### src/rtl/writeback_arbiter_pkg.sv
// Shared widths and the queued write-back entry type for the writeback arbiter.
package writeback_arbiter_pkg;

    localparam int WB_DATA_W  = 32;
    localparam int REG_ADDR_W = 3;
    localparam int WB_DEPTH   = 4;

    typedef struct packed {
        logic [REG_ADDR_W-1:0] addr;
        logic [WB_DATA_W-1:0]  data;
    } wb_entry_t;

endpackage

### src/rtl/writeback_arbiter_if.sv
// Issue-slot result ports plus the register_file write port and hazard status.
interface writeback_arbiter_if #(
    parameter int DATA_W = 32,
    parameter int ADDR_W = 3,
    parameter int DEPTH  = 4
);
    localparam int OCC_W  = $clog2(DEPTH + 1);
    localparam int MASK_W = 1 << ADDR_W;

    logic              s0_valid;
    logic [ADDR_W-1:0] s0_addr;
    logic [DATA_W-1:0] s0_data;
    logic              s0_ready;
    logic              s1_valid;
    logic [ADDR_W-1:0] s1_addr;
    logic [DATA_W-1:0] s1_data;
    logic              s1_ready;
    logic              wr_en;
    logic [ADDR_W-1:0] wr_addr;
    logic [DATA_W-1:0] wr_data;
    logic [MASK_W-1:0] busy_mask;
    logic [OCC_W-1:0]  occupancy;

    modport master (
        output s0_valid, s0_addr, s0_data, s1_valid, s1_addr, s1_data,
        input  s0_ready, s1_ready, wr_en, wr_addr, wr_data, busy_mask, occupancy
    );

    modport slave (
        input  s0_valid, s0_addr, s0_data, s1_valid, s1_addr, s1_data,
        output s0_ready, s1_ready, wr_en, wr_addr, wr_data, busy_mask, occupancy
    );

endinterface

### src/rtl/writeback_arbiter_wb_queue.sv
// Dual-push, single-pop circular queue with a per-entry valid vector.
module wb_queue
    import writeback_arbiter_pkg::*;
#(
    parameter type entry_t = wb_entry_t,
    parameter int  DEPTH   = WB_DEPTH,
    localparam int PTR_W   = $clog2(DEPTH),
    localparam int CNT_W   = $clog2(DEPTH + 1)
) (
    input  logic                   clk,
    input  logic                   rst_n,
    input  logic                   push0_i,
    input  entry_t                 push0_entry_i,
    input  logic                   push1_i,
    input  entry_t                 push1_entry_i,
    input  logic                   pop_i,
    output entry_t                 head_o,
    output entry_t [DEPTH-1:0]     entries_o,
    output logic   [DEPTH-1:0]     valid_o,
    output logic   [CNT_W-1:0]     count_o
);

    entry_t [DEPTH-1:0] mem_q, mem_d;
    logic   [DEPTH-1:0] valid_q, valid_d;
    logic   [PTR_W-1:0] wr_ptr_q, wr_ptr_d;
    logic   [PTR_W-1:0] rd_ptr_q, rd_ptr_d;
    logic   [CNT_W-1:0] count_q, count_d;
    logic   [PTR_W-1:0] push1_idx;

    // Slot1 lands behind slot0 only when both enter in the same bundle.
    assign push1_idx = wr_ptr_q + PTR_W'(push0_i);

    always_comb begin
        mem_d    = mem_q;
        valid_d  = valid_q;
        rd_ptr_d = rd_ptr_q;
        if (pop_i) begin
            valid_d[rd_ptr_q] = 1'b0;
            rd_ptr_d          = rd_ptr_q + PTR_W'(1);
        end
        if (push0_i) begin
            mem_d[wr_ptr_q]   = push0_entry_i;
            valid_d[wr_ptr_q] = 1'b1;
        end
        if (push1_i) begin
            mem_d[push1_idx]   = push1_entry_i;
            valid_d[push1_idx] = 1'b1;
        end
        wr_ptr_d = wr_ptr_q + PTR_W'(push0_i) + PTR_W'(push1_i);
        count_d  = count_q + CNT_W'(push0_i) + CNT_W'(push1_i) - CNT_W'(pop_i);
    end

    always_ff @(posedge clk) begin
        if (!rst_n) begin
            valid_q  <= '0;
            wr_ptr_q <= '0;
            rd_ptr_q <= '0;
            count_q  <= '0;
        end else begin
            valid_q  <= valid_d;
            wr_ptr_q <= wr_ptr_d;
            rd_ptr_q <= rd_ptr_d;
            count_q  <= count_d;
        end
    end

    // Payload needs no reset; the valid vector alone decides what is live.
    always_ff @(posedge clk) begin
        mem_q <= mem_d;
    end

    assign head_o    = mem_q[rd_ptr_q];
    assign entries_o = mem_q;
    assign valid_o   = valid_q;
    assign count_o   = count_q;

endmodule

### src/rtl/writeback_arbiter.sv
// Serializes two issue-slot results onto the single register_file write port.
module writeback_arbiter
    import writeback_arbiter_pkg::*;
#(
    parameter int DATA_W = WB_DATA_W,
    parameter int ADDR_W = REG_ADDR_W,
    parameter int DEPTH  = WB_DEPTH
) (
    input  logic              clk,
    input  logic              rst_n,
    writeback_arbiter_if.slave bus
);

    localparam int CNT_W  = $clog2(DEPTH + 1);
    localparam int MASK_W = 1 << ADDR_W;

    typedef struct packed {
        logic [ADDR_W-1:0] addr;
        logic [DATA_W-1:0] data;
    } entry_t;

    entry_t               head;
    entry_t [DEPTH-1:0]   entries;
    logic   [DEPTH-1:0]   valid;
    logic   [CNT_W-1:0]   count;
    logic                 s0_ready, s1_ready, push0, push1, pop;
    logic   [MASK_W-1:0]  busy_mask;

    // Ready looks only at the registered count so valid never feeds ready.
    assign s0_ready = (count <= CNT_W'(DEPTH - 1));
    assign s1_ready = (count <= CNT_W'(DEPTH - 2));
    assign push0    = bus.s0_valid & s0_ready;
    assign push1    = bus.s1_valid & s1_ready;
    assign pop      = (count != '0);

    wb_queue #(
        .entry_t (entry_t),
        .DEPTH   (DEPTH)
    ) u_queue (
        .clk           (clk),
        .rst_n         (rst_n),
        .push0_i       (push0),
        .push0_entry_i ('{addr: bus.s0_addr, data: bus.s0_data}),
        .push1_i       (push1),
        .push1_entry_i ('{addr: bus.s1_addr, data: bus.s1_data}),
        .pop_i         (pop),
        .head_o        (head),
        .entries_o     (entries),
        .valid_o       (valid),
        .count_o       (count)
    );

    always_comb begin
        busy_mask = '0;
        for (int i = 0; i < DEPTH; i++) begin
            if (valid[i]) begin
                busy_mask[entries[i].addr] = 1'b1;
            end
        end
    end

    assign bus.s0_ready  = s0_ready;
    assign bus.s1_ready  = s1_ready;
    assign bus.wr_en     = pop;
    assign bus.wr_addr   = head.addr;
    assign bus.wr_data   = head.data;
    assign bus.busy_mask = busy_mask;
    assign bus.occupancy = count;

endmodule

### src/flat_wrapper.sv
// flat-port wrapper written by rule: the top's interface ports become plain ports
module writeback_arbiter_flat import writeback_arbiter_pkg::*;
#(
    parameter int DATA_W = WB_DATA_W,
    parameter int ADDR_W = REG_ADDR_W,
    parameter int DEPTH  = WB_DEPTH
)
  (clk, rst_n, bus_s0_valid, bus_s0_addr, bus_s0_data, bus_s1_valid, bus_s1_addr, bus_s1_data, bus_s0_ready, bus_s1_ready, bus_wr_en, bus_wr_addr, bus_wr_data, bus_busy_mask, bus_occupancy);
  writeback_arbiter_if #(.DATA_W(DATA_W), .ADDR_W(ADDR_W), .DEPTH(DEPTH)) bus_i ();
  input  logic clk;
  input  logic rst_n;
  input wire logic [$bits(bus_i.s0_valid)-1:0] bus_s0_valid;
  input wire logic [$bits(bus_i.s0_addr)-1:0] bus_s0_addr;
  input wire logic [$bits(bus_i.s0_data)-1:0] bus_s0_data;
  input wire logic [$bits(bus_i.s1_valid)-1:0] bus_s1_valid;
  input wire logic [$bits(bus_i.s1_addr)-1:0] bus_s1_addr;
  input wire logic [$bits(bus_i.s1_data)-1:0] bus_s1_data;
  output wire logic [$bits(bus_i.s0_ready)-1:0] bus_s0_ready;
  output wire logic [$bits(bus_i.s1_ready)-1:0] bus_s1_ready;
  output wire logic [$bits(bus_i.wr_en)-1:0] bus_wr_en;
  output wire logic [$bits(bus_i.wr_addr)-1:0] bus_wr_addr;
  output wire logic [$bits(bus_i.wr_data)-1:0] bus_wr_data;
  output wire logic [$bits(bus_i.busy_mask)-1:0] bus_busy_mask;
  output wire logic [$bits(bus_i.occupancy)-1:0] bus_occupancy;
  assign bus_i.s0_valid = bus_s0_valid;
  assign bus_i.s0_addr = bus_s0_addr;
  assign bus_i.s0_data = bus_s0_data;
  assign bus_i.s1_valid = bus_s1_valid;
  assign bus_i.s1_addr = bus_s1_addr;
  assign bus_i.s1_data = bus_s1_data;
  assign bus_s0_ready = bus_i.s0_ready;
  assign bus_s1_ready = bus_i.s1_ready;
  assign bus_wr_en = bus_i.wr_en;
  assign bus_wr_addr = bus_i.wr_addr;
  assign bus_wr_data = bus_i.wr_data;
  assign bus_busy_mask = bus_i.busy_mask;
  assign bus_occupancy = bus_i.occupancy;
  writeback_arbiter #(.DATA_W(DATA_W), .ADDR_W(ADDR_W), .DEPTH(DEPTH)) u_core (.clk(clk), .rst_n(rst_n), .bus(bus_i));
endmodule
### config.mk
export PLATFORM = ihp-sg13g2
export DESIGN_NAME = writeback_arbiter_flat
export DESIGN_NICKNAME = d
export VERILOG_FILES = /design/src/rtl/writeback_arbiter_pkg.sv /design/src/rtl/writeback_arbiter_if.sv /design/src/rtl/writeback_arbiter_wb_queue.sv /design/src/rtl/writeback_arbiter.sv /design/src/flat_wrapper.sv
export SDC_FILE = /design/constraint.sdc
export NUM_CORES = 1
export LEC_CHECK = 0
export ABC_AREA = 1
export BUFFER_PORTS_ARGS = -buffer_cell sg13g2_buf_2
export CAP_MARGIN = 20
export CORE_ASPECT_RATIO = 0.6
export CORE_MARGIN = 20
export CORE_UTILIZATION = 45
export CTS_BUF_LIST = sg13g2_buf_8
export CTS_CLUSTER_SIZE = 4
export DETAILED_ROUTE_END_ITERATION = 16
export GPL_TIMING_DRIVEN = 0
export PLACE_DENSITY = 0.75
export SETUP_SLACK_MARGIN = 0.02
export SLEW_MARGIN = 20
export SYNTH_ARGS = -nofsm -noshare
export SYNTH_HDL_FRONTEND = slang
export SYNTH_SLANG_ARGS = --single-unit
### constraint.sdc
create_clock -name clk -period 1.15 [get_ports clk]
set_input_delay 0.1725 -clock clk [delete_from_list [all_inputs] [get_ports clk]]
set_output_delay 0.1725 -clock clk [all_outputs]
set_load 0.005 [all_outputs]
== Word-level counts from Yosys, hierarchy flattened ==
Index checks and enable logic that the tools add are counted.

* Bitwise logic cells: 9
* $add $sub $neg: 6
* Reduce and logical (&&, ||, !) cells: 8
* Mux-type cells: 31
* $lt $le $gt $ge: 16

{| class="wikitable"
|+ Operator list
! operator !! count
|-
| 140-bit bitwise mux || 2
|-
| 140-bit 2-to-1 mux || 2
|-
| 35-bit demux with 2-bit select || 2
|-
| 35-bit 2-to-1 mux || 3
|-
| 35-bit binary-select mux with 2-bit select || 1
|-
| 8-bit 2-to-1 mux || 4
|-
| 8-bit bitwise OR || 3
|-
| 3-bit by 4-bit < comparator with 1-bit output (second input constant) || 4
|-
| 1-bit demux with 3-bit select || 4
|-
| 3-bit by 1-bit >= comparator with 1-bit output (second input constant) || 4
|-
| 4-bit 2-to-1 mux || 3
|-
| 2-bit by 3-bit < comparator with 1-bit output (second input constant) || 3
|-
| 4-bit bitwise OR || 2
|-
| 1-bit logical AND || 7
|-
| 1-bit 2-to-1 mux || 7
|-
| 3-bit by 1-bit adder with 3-bit output || 2
|-
| 1-bit demux with 2-bit select || 3
|-
| 2-bit by 1-bit >= comparator with 1-bit output (second input constant) || 3
|-
| 3-bit by 2-bit less-or-equal comparator with 1-bit output (second input constant) || 2
|-
| 2-bit by 1-bit adder with 2-bit output || 2
|-
| 4-bit AND || 1
|-
| 4-bit inverter || 1
|-
| 3-bit nonzero test || 1
|-
| 3-bit by 1-bit subtractor with 3-bit output || 1
|-
| other kinds (2) || 3
|}

* Output and inout bits: 49
* Word-level logic and storage cells: 82
* Bits in registers: 151
* Input port bits: 74

== Longest topological paths before layout ==
Gate-level depths: netlist of the first run.

* Word-level depth: 11
* Depth in mapped cells: 11
* Depth with buffers taken out: 8

== Modules after synthesis ==
From an unflattened synthesis of the first run, not the netlist that was laid out.

* Cell total of the unflattened synthesis: 892
* Area, all modules: 14060.9 um^2

{| class="wikitable"
|+ By module, submodules not included
! module !! sequential area each (um^2) !! area an instance (um^2) !! cells an instance !! times used
|-
| wb_queue || 7397.3 || 13395.0 || 813 || 1
|-
| writeback_arbiter || 0.0 || 665.9 || 79 || 1
|}

== Worst setup path before layout of the first run ==
No wires, ideal clock.

* Path kind: flip-flop to flip-flop
* Start: reg u_core.u_queue.count_q[2], in the netlist u_core.u_queue.count_o[2]
* End: reg u_core.u_queue.mem_q, in the netlist u_core.u_queue.entries_o[100]
* Arrival: 1.034 ns
* Library setup time: 0.126 ns
* Cell stages (with the launch flop): 11
* Required time: 1.024 ns
* Path buffers: 2
* Slack: -0.010 ns
* Clock period less this slack: 1.160 ns
* Cells stage by stage: dfrbpq_1 -> inv_8 -> nand2_2 -> xnor2_1 -> nand2b_1 -> nor2_2 -> buf_8 -> nor2_2 -> inv_4 -> buf_16 -> o21ai_1

* Word-level cells in the longest chain between the ends: 9
* Elaborated cells on any way between the ends: 13
* Those cells by class: add/sub: 1; order compare: 4; mux: 5; bitwise: 2; reduce/logical: 1

{| class="wikitable"
|+ RTL lines
! what !! line !! text
|-
| from (decl) || writeback_arbiter_wb_queue.sv:27 || <nowiki>logic [CNT_W-1:0] count_q, count_d;</nowiki>
|-
| from (signal assigned) || writeback_arbiter_wb_queue.sv:63 || <nowiki>count_q <= count_d;</nowiki>
|-
| 3-bit by 2-bit less-or-equal comparator with 1-bit output * || writeback_arbiter.sv:30 || <nowiki>assign s0_ready = (count <= CNT_W'(DEPTH - 1));</nowiki>
|-
| net bus_s0_ready || flat_wrapper.sv:18 || <nowiki>output wire logic [$bits(bus_i.s0_ready)-1:0] bus_s0_ready;</nowiki>
|-
| 1-bit AND * || writeback_arbiter.sv:32 || <nowiki>assign push0 = bus.s0_valid & s0_ready;</nowiki>
|-
| 2-bit by 1-bit adder with 2-bit output || writeback_arbiter_wb_queue.sv:31 || <nowiki>assign push1_idx = wr_ptr_q + PTR_W'(push0_i);</nowiki>
|-
| 2-bit by 3-bit < comparator with 1-bit output (implied by the code) / 2-bit by 1-bit >= comparator with 1-bit output (equally long branches) || writeback_arbiter_wb_queue.sv:46 || <nowiki>mem_d[push1_idx] = push1_entry_i;</nowiki>
|-
| 1-bit logical AND (implied by the code) || writeback_arbiter_wb_queue.sv:46 ||
|-
| 35-bit 2-to-1 mux (implied by the code) || writeback_arbiter_wb_queue.sv:46 ||
|-
| 35-bit demux with 2-bit select || writeback_arbiter_wb_queue.sv:46 ||
|-
| 140-bit bitwise mux || writeback_arbiter_wb_queue.sv:46 ||
|-
| 140-bit 2-to-1 mux * || writeback_arbiter_wb_queue.sv:45 || <nowiki>if (push1_i) begin</nowiki>
|-
| to (signal assigned) || writeback_arbiter_wb_queue.sv:69 || <nowiki>mem_q <= mem_d;</nowiki>
|-
| to (decl) || writeback_arbiter_wb_queue.sv:23 || <nowiki>entry_t [DEPTH-1:0] mem_q, mem_d;</nowiki>
|}

The timed path passes the listed nets; every way through them passes the cells marked *.
A chain may end at the register's enable or synchronous reset.

== Worst setup path after layout of the first run ==
* Start: reg u_core.u_queue.count_q[2], in the netlist u_core.u_queue.count_o[2]
* End: reg u_core.u_queue.mem_q, in the netlist u_core.u_queue.entries_o[131]

* Word-level cells in the longest chain between the ends: 9
* Elaborated cells on any way between the ends: 13
* Those cells by class: add/sub: 1; order compare: 4; mux: 5; bitwise: 2; reduce/logical: 1

{| class="wikitable"
|+ RTL lines
! what !! line
|-
| 3-bit by 2-bit less-or-equal comparator with 1-bit output || writeback_arbiter.sv:30
|-
| 1-bit AND || writeback_arbiter.sv:32
|-
| 2-bit by 1-bit adder with 2-bit output || writeback_arbiter_wb_queue.sv:31
|-
| 2-bit by 3-bit < comparator with 1-bit output (implied by the code) / 2-bit by 1-bit >= comparator with 1-bit output (equally long branches) || writeback_arbiter_wb_queue.sv:46
|-
| 1-bit logical AND (implied by the code) || writeback_arbiter_wb_queue.sv:46
|-
| 35-bit 2-to-1 mux (implied by the code) || writeback_arbiter_wb_queue.sv:46
|-
| 35-bit demux with 2-bit select || writeback_arbiter_wb_queue.sv:46
|-
| 140-bit bitwise mux || writeback_arbiter_wb_queue.sv:46
|-
| 140-bit 2-to-1 mux * || writeback_arbiter_wb_queue.sv:45
|}

Mark *: on every way between the ends. The rest lies on a longest branch, timed or not.

==> results of run 1 <==
synth_stat cells:
master	n
a21oi_1	9
inv_2	4
buf_1	42
nor2_2	6
nand2_2	2
tiehi	1
xnor2_1	3
o21ai_1	146
nand3_1	6
nand2b_1	2
dfrbpq_1	151
buf_2	14
a21oi_2	1
nor2_1	12
nor2b_1	4
buf_4	2
nor3_2	1
nand2_1	47
buf_8	11
buf_16	3
inv_8	1
inv_4	4
a22oi_1	210
nand4_1	36
inv_1	151
nor3_1	2
layer usage:
layer,global-route usage,up-vias
Metal1,-,4062
Metal2,0.294,4123
Metal3,0.188,708
Metal4,0.0125,37
Metal5,0.00188,-
power groups by stage:
stage          combinational (uW)  sequential (uW)  clock [uW]
2_1_floorplan                3940            11100           0
3_3_place_gp                 6320            11300           0
3_5_place_dp                 6740            11300           0
4_1_cts                      9120            11500        4880
5_1_grt                     11300            11800        5170
6_report                    10600            11700        4970
sequential cells by signal, summed over array words and instances, names as in the netlist:
| register | cells |
|---|---|
| u_core.u_queue.count_o | 3 |
| u_core.u_queue.entries_o | 140 |
| u_core.u_queue.rd_ptr_q | 2 |
| u_core.u_queue.valid_o | 4 |
| u_core.u_queue.wr_ptr_q | 2 |
tightest hold or removal path, delay by kind of cell:
kind | cells | cell delay [ns]
buffers and inverters | 1 | 0.08
AND/OR/NAND/NOR | 2 | 0.08
metrics by stage:
step | setup TNS (ns) | total power, uW | setup WS (ns) | hold WS (ns)
after CTS | -29.27 | 25500 | -0.253 | 0.0309
final | -39.25 | 27200 | -0.323 | 0.0623
after floorplan | 0 | 15100 | 0.0328 | 0.258
after detailed placement | -80.57 | 18100 | -0.656 | 0.291
after global placement | -22.97 | 17600 | -0.256 | 0.288
after global routing | -55.14 | 28300 | -0.412 | 0.0525
kinds of logic after synthesis:
family | Yosys count
xor gates and xnor gates | 3
buffers and inverters | 232
AOI/OAI and AO/OA | 366
and+or+nand+nor | 118
DFF | 151
other | 1
final cells by class:
cell class / count / area, um^2
inverters: 160 / 969
plain buffers: 52 / 1130
repair buffers: 305 / 4720
flip-flops and latches: 151 / 7430
multi-input cells: 487 / 4930
clock inverters: 9 / 49.0
clock buffers: 49 / 1160
fillers: 1189 / 8550
tie cells: 151 / 1100
final timing paths:
| check | from | end | slack (ns) | depth (start not counted) |
|---|---|---|---|---|
| setup / recovery | u_core.u_queue.count_o[2] | u_core.u_queue.entries_o[131] | -0.32 | 14 |
| hold / removal | rst_n | u_core.u_queue.count_o[1] | 0.06 | 3 |
| setup reg to reg | u_core.u_queue.count_o[2] | u_core.u_queue.entries_o[131] | -0.32 | 14 |
| hold reg to reg | u_core.u_queue.entries_o[9] | u_core.u_queue.entries_o[9] | 0.29 | 2 |
timing repair:
| action | CTS | global route |
|---|---|---|
| endpoints found under the setup margin | 191 | 196 |
| pin swaps | 41 | 68 |
| hold buffers | 0 | 0 |
| resized for setup | 307 | 101 |
| setup buffers | 120 | 56 |
==> results by group, run 1 <==
Run status
  • Status: complete, but fails checks
  • Failing checks: fanout limit, setup timing

Placed design
  • DP HPWL: 28900 um
  • Final Wtd Congestion: about 0.53
  • Placed insts: roughly 1.2k
  • Placed Area: around 0.017 mm^2
  • Input/output buffers: 122

Route
  • Metal4 routed WL: between 5000 and 6000 um
  • Metal2 wire length: between 20000 and 25000 um
  • Via density: between 6 and 7
  • WL/cell: 34.1 um
  • Via count: between 8k and 9k
  • Initial DRC count: just over 1k
  • Wire length on Metal3: about 20000 um
  • Final WL: approximately 47000 um
  • Post-route DRC violation count: 0
  • Top Metal Used: Metal5
  • First-pass DRT Iterations: 5
  • Routed Antenna Nets: 0

Worst setup path
  • CP top delay family: buffers and inverters
  • Crit path max-delay cell type: dfrbpq_2
  • CP Capture Type: register
  • Critical Path AT: approximately 1.6 ns
  • Crit-path most repeated cell: buf_8
  • Worst path max stage delay: roughly 0.23 ns
  • Setup CP Type: reg -> reg
  • Critical-path cell list: buf_8, a21oi_2, nand2_2, inv_4, buf_8, nand2_2, nor2_2, buf_8, buf_16, nor2_2, inv_4, buf_8, buf_16, o21ai_1
  • Crit path required time: about 1.3 ns
  • CP Max Fanout: 6
  • Worst path bufs/invs: 8
  • Startpoint types: register

GRT
  • Grt total ovfl: 0
  • First-pass GRT wire length: between 60000 and 70000 um
  • Initial antenna violation count: 0
  • GRT Resource Usage Total: 0.121
  • Largest net degree at the start of global routing: 17
  • Number of global-route vias before repair: around 8.5k

STA
  • Pins over their fanout limit: 1
  • Tmin final: approximately 1.5 ns
  • Setup Skew: around 0.010 ns
  • Rel. slew slack: 0.905
  • Final hold vios: 0
  • Worst-Margin Slew: 0.239 ns
  • RSZ-0062 raised after global routing: yes
  • Period utilization: 1.28
  • Final setup viols: about 190
  • Final-report max-slew violation count: 0
  • Fmax: a little under 700 MHz
  • Final setup margin: -0.323 ns

Floorplanning
  • Tapcells: 0
  • Io pins: 123
  • DIE AREA: around 0.047 mm^2
  • Core footprint: roughly 0.03 mm^2
  • Chip width: about 270 um
  • Core Rows: 35
  • Die height: ~180 um
  • Initial Util: 0.465

Yosys
  • Distinct cells, synth: 26
  • Post-synthesis simple-gate area fraction: 0.0752
  • Largest family of logic cells by synthesized area: compound AO/OA/AOI/OAI gates
  • Syn Inst Count: around 870
  • Avg Inst Size Synth: 16.0 um^2
  • Fraction of synthesized cell area in xor and xnor cells: 0.00312
  • Synth warn: 1
  • Synth area leaders: dfrbpq_1 53%, a22oi_1 16%, o21ai_1 9.5%, inv_1 5.9%, nand4_1 2.8%
  • Flops & latches, synth: 151
  • Seq/Total Area, Yosys: 0.530
  • Compound-Gate Fraction of Synth Area: 0.265
  • Yosys top cell area share: 0.530
  • Synth area leader: dfrbpq_1
  • Post-synthesis mux area share: 0
  • Syn Std Cell Area: 0.0140 mm^2

Power and ir drop
  • Pint: just under 20000 uW
  • Clock share of power: 0.183
  • Gate power share: 0.389
  • Sw power: around 7900 uW
  • Seq pwr share: 0.429
  • Pleak: 0.789 uW
  • Maximum VDD drop: about 35 mV
  • Sw frac: 0.290
  • Cell Pwr Density: 1270 mW/mm^2

Finish
  • Final instance area: about 0.021 mm^2
  • ANT cells: 0
  • Layout area overhead: 53.7%
  • Post-Route Utilization: 0.715
  • Proportion of layout cells with a drive suffix above 1: 0.307
  • Most common cell after layout, fill and taps aside: a22oi_1
  • Final cell count without fillers: between 1k and 1.5k
  • Nets: 1431
  • Most frequent cells in the layout: 210 x a22oi_1, 152 x buf_2, 151 x tiehi, 146 x o21ai_1, 143 x inv_1

Clocking
  • Clock Latency Late Sink: 0.31 ns
  • CTS max path bufs: 3
  • CTS tree: done
  • CTS sink cnt: 151
  • Root buffer cell: buf_8
  • Max H-tree Level: 5
  • Worst-path clk slew: 0.03 ns
  • CTS Buf Count: slightly below 50

Hold path
  • Hold WC Path Type: in -> reg

Flow run
  • Number of max-cap violations: 0
(Power assumes the default switching activity.)
==> run 2: changes to the inputs <==
Clock period 1.15 ns to 1.25 ns, I/O delays scaled along.
==> run 2 against run 1 <==
  * Highest routed layer unchanged
  * Largest power group unchanged
  * The flow still finishes with violations (fanout limit, setup timing)
  * Wire length barely moved
  * Largest cell class unchanged
  * Non-clock buffer count decreased by 7
  * Global-route usage rose by 0.055 points
  * Utilization fell by 0.92 points
==> results by group, run 2 (synthesis gave the netlist of run 1 again) <==
Route
  • Final WL: 46500 um (about the same)
  • Via density: 6.48 (-1.0%)
  • Metal4 routed WL: 4940 um (-1.3%)
  • Via count: 8793 (-1.5%)
  • Metal2 wire length: 21600 um (-0.79%)
  • Routed Antenna Nets: 0 (unchanged)
  • Post-route DRC violation count: 0 (unchanged)
  • First-pass DRT Iterations: 5 (unchanged)
  • Wire length on Metal3: 19900 um (+1.9%)
  • Initial DRC count: 895 (-13%)
  • WL/cell: 34.3 um (+0.47%)

Worst setup path
  • Crit path required time: 1.06 ns (-0.22 ns)
  • Setup CP Type: reg -> out
  • Startpoint types: register
  • Critical Path AT: 1.34 ns (-0.26 ns)
  • CP Max Fanout: 8 (+2)
  • CP Capture Type: output pin

STA
  • Period utilization: 1.22
  • Setup Skew: 0.00942 ns (-0.000858 ns)
  • Final setup margin: -0.274 ns (+0.0498 ns)
  • RSZ-0062 raised after global routing: yes
  • Worst-Margin Slew: 0.248 ns (+0.00928 ns)
  • Final-report max-slew violation count: 0 (unchanged)
  • Final hold vios: 0 (unchanged)
  • Final setup viols: 185 (unchanged)
  • Fmax: 656 MHz
  • Rel. slew slack: 0.901 (-0.00370)
  • Pins over their fanout limit: 1 (unchanged)
  • Tmin final: about 1.5 ns
  • Hold WS: 0.0722 ns (+0.00984 ns)

GRT
  • First-pass GRT wire length: 65000 um (+0.79%)
  • Metal4 Track Usage GR: 0.0168 (+0.00428)
  • GRT Resource Usage Total: 0.121 (+0.000547)
  • Metal2 GRT Util: 0.294 (+0.000373)
  • Metal3 GRT Util: 0.188 (+0.000214)
  • Grt total ovfl: 0 (unchanged)
  • Largest net degree at the start of global routing: 17 (unchanged)
  • Number of global-route vias before repair: 8540 (+0.35%)
  • Initial antenna violation count: 0 (unchanged)
  • GR peak layer: Metal2

Finish
  • ANT cells: 0 (unchanged)
  • Fill count: 1245 (+4.7%)
  • Layout area overhead: 51.8%
  • Most frequent cells in the layout: 210 x a22oi_1, 151 x tiehi, 147 x buf_2, 146 x o21ai_1, 145 x inv_1
  • Most common cell after layout, fill and taps aside: a22oi_1
  • Proportion of layout cells with a drive suffix above 1: 0.296 (-0.0109)
  • Final instance area: 0.0212 mm^2 (-1.3%)
  • Nets: 1424 (-0.49%)
  • Largest register FFs: 140 (unchanged)
  • Final cell count without fillers: 1357 (-0.51%)

Floorplanning
  • Initial Util: 0.465 (unchanged)
  • Chip width: 268 um (unchanged)
  • Core footprint: 0.0300 mm^2 (unchanged)
  • Io pins: 123 (unchanged)
  • Core Rows: 35 (unchanged)
  • DIE AREA: 0.0472 mm^2 (unchanged)
  • Tapcells: 0 (unchanged)
  • Die height: 177 um (unchanged)

Clocking
  • CTS sink cnt: 151 (unchanged)
  • CTS max path bufs: 3 (unchanged)
  • CTS tree: done
  • Hold buffers post-CTS: 0 (unchanged)
  • Root buffer cell: buf_8
  • Max H-tree Level: 5 (unchanged)
  • Clock Latency Late Sink: 0.31 ns (about the same)
  • Worst-path clk slew: 0.03 ns (about the same)
  • CTS Buf Count: 49 (unchanged)

Placed design
  • Input/output buffers: 122 (unchanged)
  • Pre-CTS setup slack: -0.646 ns (+0.00960 ns)
  • Final Wtd Congestion: 0.534 (+0.72%)
  • DP HPWL: 29200 um (+0.88%)
  • Placed Area: 0.0166 mm^2 (about the same)
  • Placed insts: 1204 (unchanged)

Power and ir drop
  • Maximum VDD drop: 20.6 mV (-40%)
  • Cell Pwr Density: 1170 mW/mm^2 (-7.8%)
  • Total power draw: 24800 uW (-9.0%)
  • Pleak: 0.789 uW (about the same)

Run status
  • Status: complete, but fails checks
  • Failing checks: fanout limit, setup timing

Flow run
  • Number of max-cap violations: 0 (unchanged)

Hold path
  • Hold WC Path Type: in -> reg
## run 2: cell types whose count changed in the layout (fill, tap and decap cells not counted), moves of 2 or more
cell	previous run	this run
buf_2	152	147
buf_1	72	76
buf_16	44	40
inv_4	11	7
a21oi_1	1	4
a21oi_2	9	6
buf_8	122	120
inv_1	143	145
inv_2	14	16
## run 2: where the power goes
group | internal (uW) | switching, uW
clock network | 2890 | 1670
logic | 4910 | 4550
registers | 9730 | 1010
total | 17500 | 7230
## run 2: layout make-up
cell class,instances,area (um^2),area share
flip-flops and latches,151,7430,0.350
multi-input cells,487,4920,0.232
repair buffers,296,4420,0.208
plain buffers,54,1190,0.0561
clock buffers,49,1160,0.0545
tie cells,151,1100,0.0517
inverters,160,951,0.0448
clock inverters,9,49.0,0.00231
## run 2: worst max-delay path, cell delays in order (launching register included)
cell and delay (ns):
dfrbpq_2 0.22, buf_8 0.09, nor2_2 0.04, buf_2 0.09, buf_8 0.09, buf_16 0.08
buf_16 0.08, a22oi_1 0.12, nand2_2 0.11, buf_2 0.10
## run 2: path summary, 6_finish.rpt
kind | startpoint | cells after the start | slack, ns | to
max | u_core.u_queue.rd_ptr_q[1] | 9 | -0.27 | bus_wr_data[26]
min | rst_n | 3 | 0.07 | u_core.u_queue.count_o[1]
max reg2reg | u_core.u_queue.count_o[2] | 11 | -0.25 | u_core.u_queue.entries_o[96]
min reg2reg | u_core.u_queue.entries_o[97] | 2 | 0.30 | u_core.u_queue.entries_o[97]
## run 2: what timing repair did
item | 4_1_cts | 5_1_grt
setup buffers | 104 | 50
gates cloned | 0 | 0
endpoints found under the setup margin | 188 | 196
gates resized for setup | 279 | 104
pin swaps | 42 | 62
## run 2: per-stage QoR
stage,setup TNS [ns],util
floorplan,0,-
global placement,-14.53,0.538
detailed placement,-74.26,0.553
CTS,-10.57,0.678
global route,-39.80,0.706
finish,-29.01,0.706
## run 2: layer usage
metal | part of all wire | up-vias
Metal1 | - | 4043
Metal2 | 0.46 | 4060
Metal3 | 0.43 | 668
Metal4 | 0.11 | 22
Metal5 | 0.0026 | -
==> run 3: changes to the inputs <==
==> constraint.sdc (replaced) <==
create_clock -name clk -period 1.25 [get_ports clk]
set_input_delay 0.0625 -clock clk [delete_from_list [all_inputs] [get_ports clk]]
set_output_delay 0.0625 -clock clk [all_outputs]
set_load 0.005 [all_outputs]
==> run 3 against run 2 <==
  * The flow still finishes with violations (fanout limit, setup timing)
  * Worst hold slack got worse by 0.055 ns
  * Sequential cell count did not move
  * Combinational power fell by 12%
  * Worst setup slack improved by 0.10 ns
  * Clock skew fell by 0.0037 ns
  * Clock-buffer cell count did not move
  * Sequential power barely moved
  * Largest power group unchanged
==> results by group, run 3 (synthesis gave the netlist of run 1 again) <==
Finish
  • Final cell count without fillers: 1398 (+3.0%)
  • Largest register FFs: 140 (unchanged)
  • ANT cells: 0 (unchanged)
  • Most common cell after layout, fill and taps aside: a22oi_1
  • Fill count: 1305 (+4.8%)
  • Nets: 1465 (+2.9%)
  • Layout area overhead: 49.8%
  • Most frequent cells in the layout: 210 x a22oi_1, 158 x buf_2, 151 x inv_1, 151 x tiehi, 149 x dfrbpq_1
  • Proportion of layout cells with a drive suffix above 1: 0.247 (-0.0495)
  • Post-Route Utilization: 0.697 (-0.00912)

Placed design
  • Input/output buffers: 122 (unchanged)
  • Final Wtd Congestion: 0.534 (unchanged)
  • Pre-CTS setup slack: -0.646 ns (unchanged)
  • DP HPWL: 29200 um (unchanged)
  • Placed insts: 1204 (unchanged)

Floorplanning
  • Core Rows: 35 (unchanged)
  • Chip width: 268 um (unchanged)
  • Io pins: 123 (unchanged)
  • DIE AREA: 0.0472 mm^2 (unchanged)
  • Tapcells: 0 (unchanged)
  • Initial Util: 0.465 (unchanged)
  • Die height: 177 um (unchanged)
  • Core footprint: 0.0300 mm^2 (unchanged)

Worst setup path
  • R2R setup slack: -0.17 ns (+0.08 ns)
  • Worst path max stage delay: 0.22 ns (about the same)
  • Worst path bufs/invs: 7 (+1)
  • Setup CP Type: reg -> reg
  • CP Capture Type: register
  • CP Max Fanout: 8 (unchanged)
  • Critical-path cell list: inv_8, nand2_2, xnor2_1, buf_1, nand2b_2, nor2_2, buf_8, buf_16, nor2_2, inv_4, buf_8, buf_1, o21ai_1
  • Startpoint types: register
  • Crit path max-delay cell type: dfrbpq_2
  • CP top delay family: buffers and inverters
  • Critical Path AT: 1.59 ns (+0.25 ns)
  • Crit path required time: 1.41 ns (+0.35 ns)

Power and ir drop
  • Cell Pwr Density: 1110 mW/mm^2 (-4.7%)
  • Maximum VDD drop: 23.9 mV (+16%)
  • Pint: 16600 uW (-5.5%)
  • Pleak: 0.780 uW (-1.2%)
  • Seq pwr share: 0.450 (+0.016)
  • Gate power share: 0.356 (-0.026)
  • Sw power: 6710 uW (-7.1%)
  • Clock share of power: 0.194 (+0.010)
  • Sw frac: 0.288 (-0.00362)

Route
  • Initial DRC count: 745 (-17%)
  • Post-route DRC violation count: 0 (unchanged)
  • First-pass DRT Iterations: 5 (unchanged)
  • Routed Antenna Nets: 0 (unchanged)
  • Via density: 6.14 (-5.3%)
  • Final WL: 42800 um (-7.9%)
  • WL/cell: 30.6 um (-11%)
  • Via count: 8577 (-2.5%)

STA
  • Rel. slew slack: 0.912 (+0.0109)
  • Final setup margin: -0.173 ns (+0.100 ns)
  • Fmax: 703 MHz (+7.1%)
  • Worst-Margin Slew: 0.221 ns (-0.0273 ns)
  • Final setup viols: 177 (-4.3%)
  • RSZ-0062 raised after global routing: yes
  • Hold WS: 0.0171 ns (-0.0550 ns)
  • Tmin final: 1.42 ns (-0.100 ns)
  • Pins over their fanout limit: 1 (unchanged)
  • Setup Skew: 0.00572 ns (-0.00370 ns)
  • Setup total negative slack: -16.68 ns (+12.33 ns)
  • Final-report max-slew violation count: 0 (unchanged)
  • Period utilization: 1.14 (-0.0804)
  • Final hold vios: 0 (unchanged)

GRT
  • Largest net degree at the start of global routing: 17 (unchanged)
  • First-pass GRT wire length: 61200 um (-5.8%)
  • GRT Resource Usage Total: 0.113 (-0.00831)
  • Initial antenna violation count: 0 (unchanged)
  • Number of global-route vias before repair: 8397 (-1.7%)
  • Grt total ovfl: 0 (unchanged)

Run status
  • Failing checks: fanout limit, setup timing
  • Status: complete, but fails checks

Flow run
  • Number of max-cap violations: 0 (unchanged)

Clocking
  • CTS sink cnt: 151 (unchanged)
  • Root buffer cell: buf_8
  • CTS Buf Count: 49 (unchanged)
  • CTS tree: done
  • Worst-path clk slew: 0.02 ns (about the same)
  • Clock Latency Late Sink: 0.31 ns (about the same)
  • CTS max path bufs: 3 (unchanged)
  • Max H-tree Level: 5 (unchanged)

Hold path
  • Hold WC Path Type: in -> reg
-- run 3: changes by cell type in the layout (fill, tap and decap cells not counted), moves of 5 or more --
cell,previous run,this run
dlygate4sd3_1,0,68
buf_4,16,22
buf_2,147,158
inv_2,16,11
nand2_1,35,40
dfrbpq_2,17,2
dfrbpq_1,134,149
buf_16,40,18
inv_1,145,151
nand2_2,14,9
buf_8,120,100
-- run 3: routing by layer --
layer | vias to the layer above | routed length [um] | GRT usage
Metal1 | 4123 | - | -
Metal2 | 3931 | 20800 | 0.270
Metal3 | 506 | 19100 | 0.187
Metal4 | 17 | 2720 | 0.00354
Metal5 | - | 216 | 0.000506
-- run 3: path summary, 6_finish.rpt --
check                                     from                      endpoint  depth (start not counted)
setup reg to reg     u_core.u_queue.count_o[2]   u_core.u_queue.entries_o[1]                         13
hold reg to reg   u_core.u_queue.entries_o[24]  u_core.u_queue.entries_o[24]                          2
setup / recovery     u_core.u_queue.count_o[2]   u_core.u_queue.entries_o[1]                         13
hold / removal                 bus_s0_data[23]  u_core.u_queue.entries_o[93]                          3
-- run 3: final cells by class --
class | instances | area (um^2) | area share
buffer | 68 | 1010 | 0.0480
clock buffer | 49 | 1160 | 0.0552
clock inverter | 9 | 49.0 | 0.00234
inverter | 160 | 936 | 0.0447
multi-input combinational | 487 | 4880 | 0.233
sequential | 151 | 7400 | 0.354
tie | 151 | 1100 | 0.0524
timing repair buffer | 323 | 4410 | 0.211
-- run 3: power groups by stage --
| stage | Clock [uW] | Combinational, uW | Sequential (uW) |
|---|---|---|---|
| CTS | 4490 | 7550 | 10400 |
| global route | 4730 | 8930 | 10600 |
| detailed placement | 0 | 6230 | 10400 |
| finish | 4530 | 8290 | 10500 |
| global placement | 0 | 5830 | 10400 |
| floorplan | 0 | 3630 | 10200 |
-- run 3: timing repair --
| item | 4_1_cts | 5_1_grt |
|---|---|---|
| cloned | 0 | 0 |
| hold buffers | 68 | 0 |
| resized for setup | 189 | 75 |
| setup buffers | 43 | 36 |
| pin swaps | 17 | 27 |
| endpoints found under the hold margin | 115 | 0 |
| setup endpoints to repair | 180 | 189 |
-- run 3: worst reg2reg max path: stages (launching register included) --
cell and delay [ns]:
dfrbpq_2 0.22, inv_8 0.03, nand2_2 0.05, xnor2_1 0.13
buf_1 0.10, nand2b_2 0.09, nor2_2 0.04, buf_8 0.09
buf_16 0.08, nor2_2 0.08, inv_4 0.09, buf_8 0.10
buf_1 0.07, o21ai_1 0.11
-- run 3: metrics by stage --
stage,area (um^2),power (uW)
detailed placement,16600,16700
global route,20900,24300
CTS,20200,22400
finish,20900,23300
floorplan,15100,13900
global placement,16200,16200
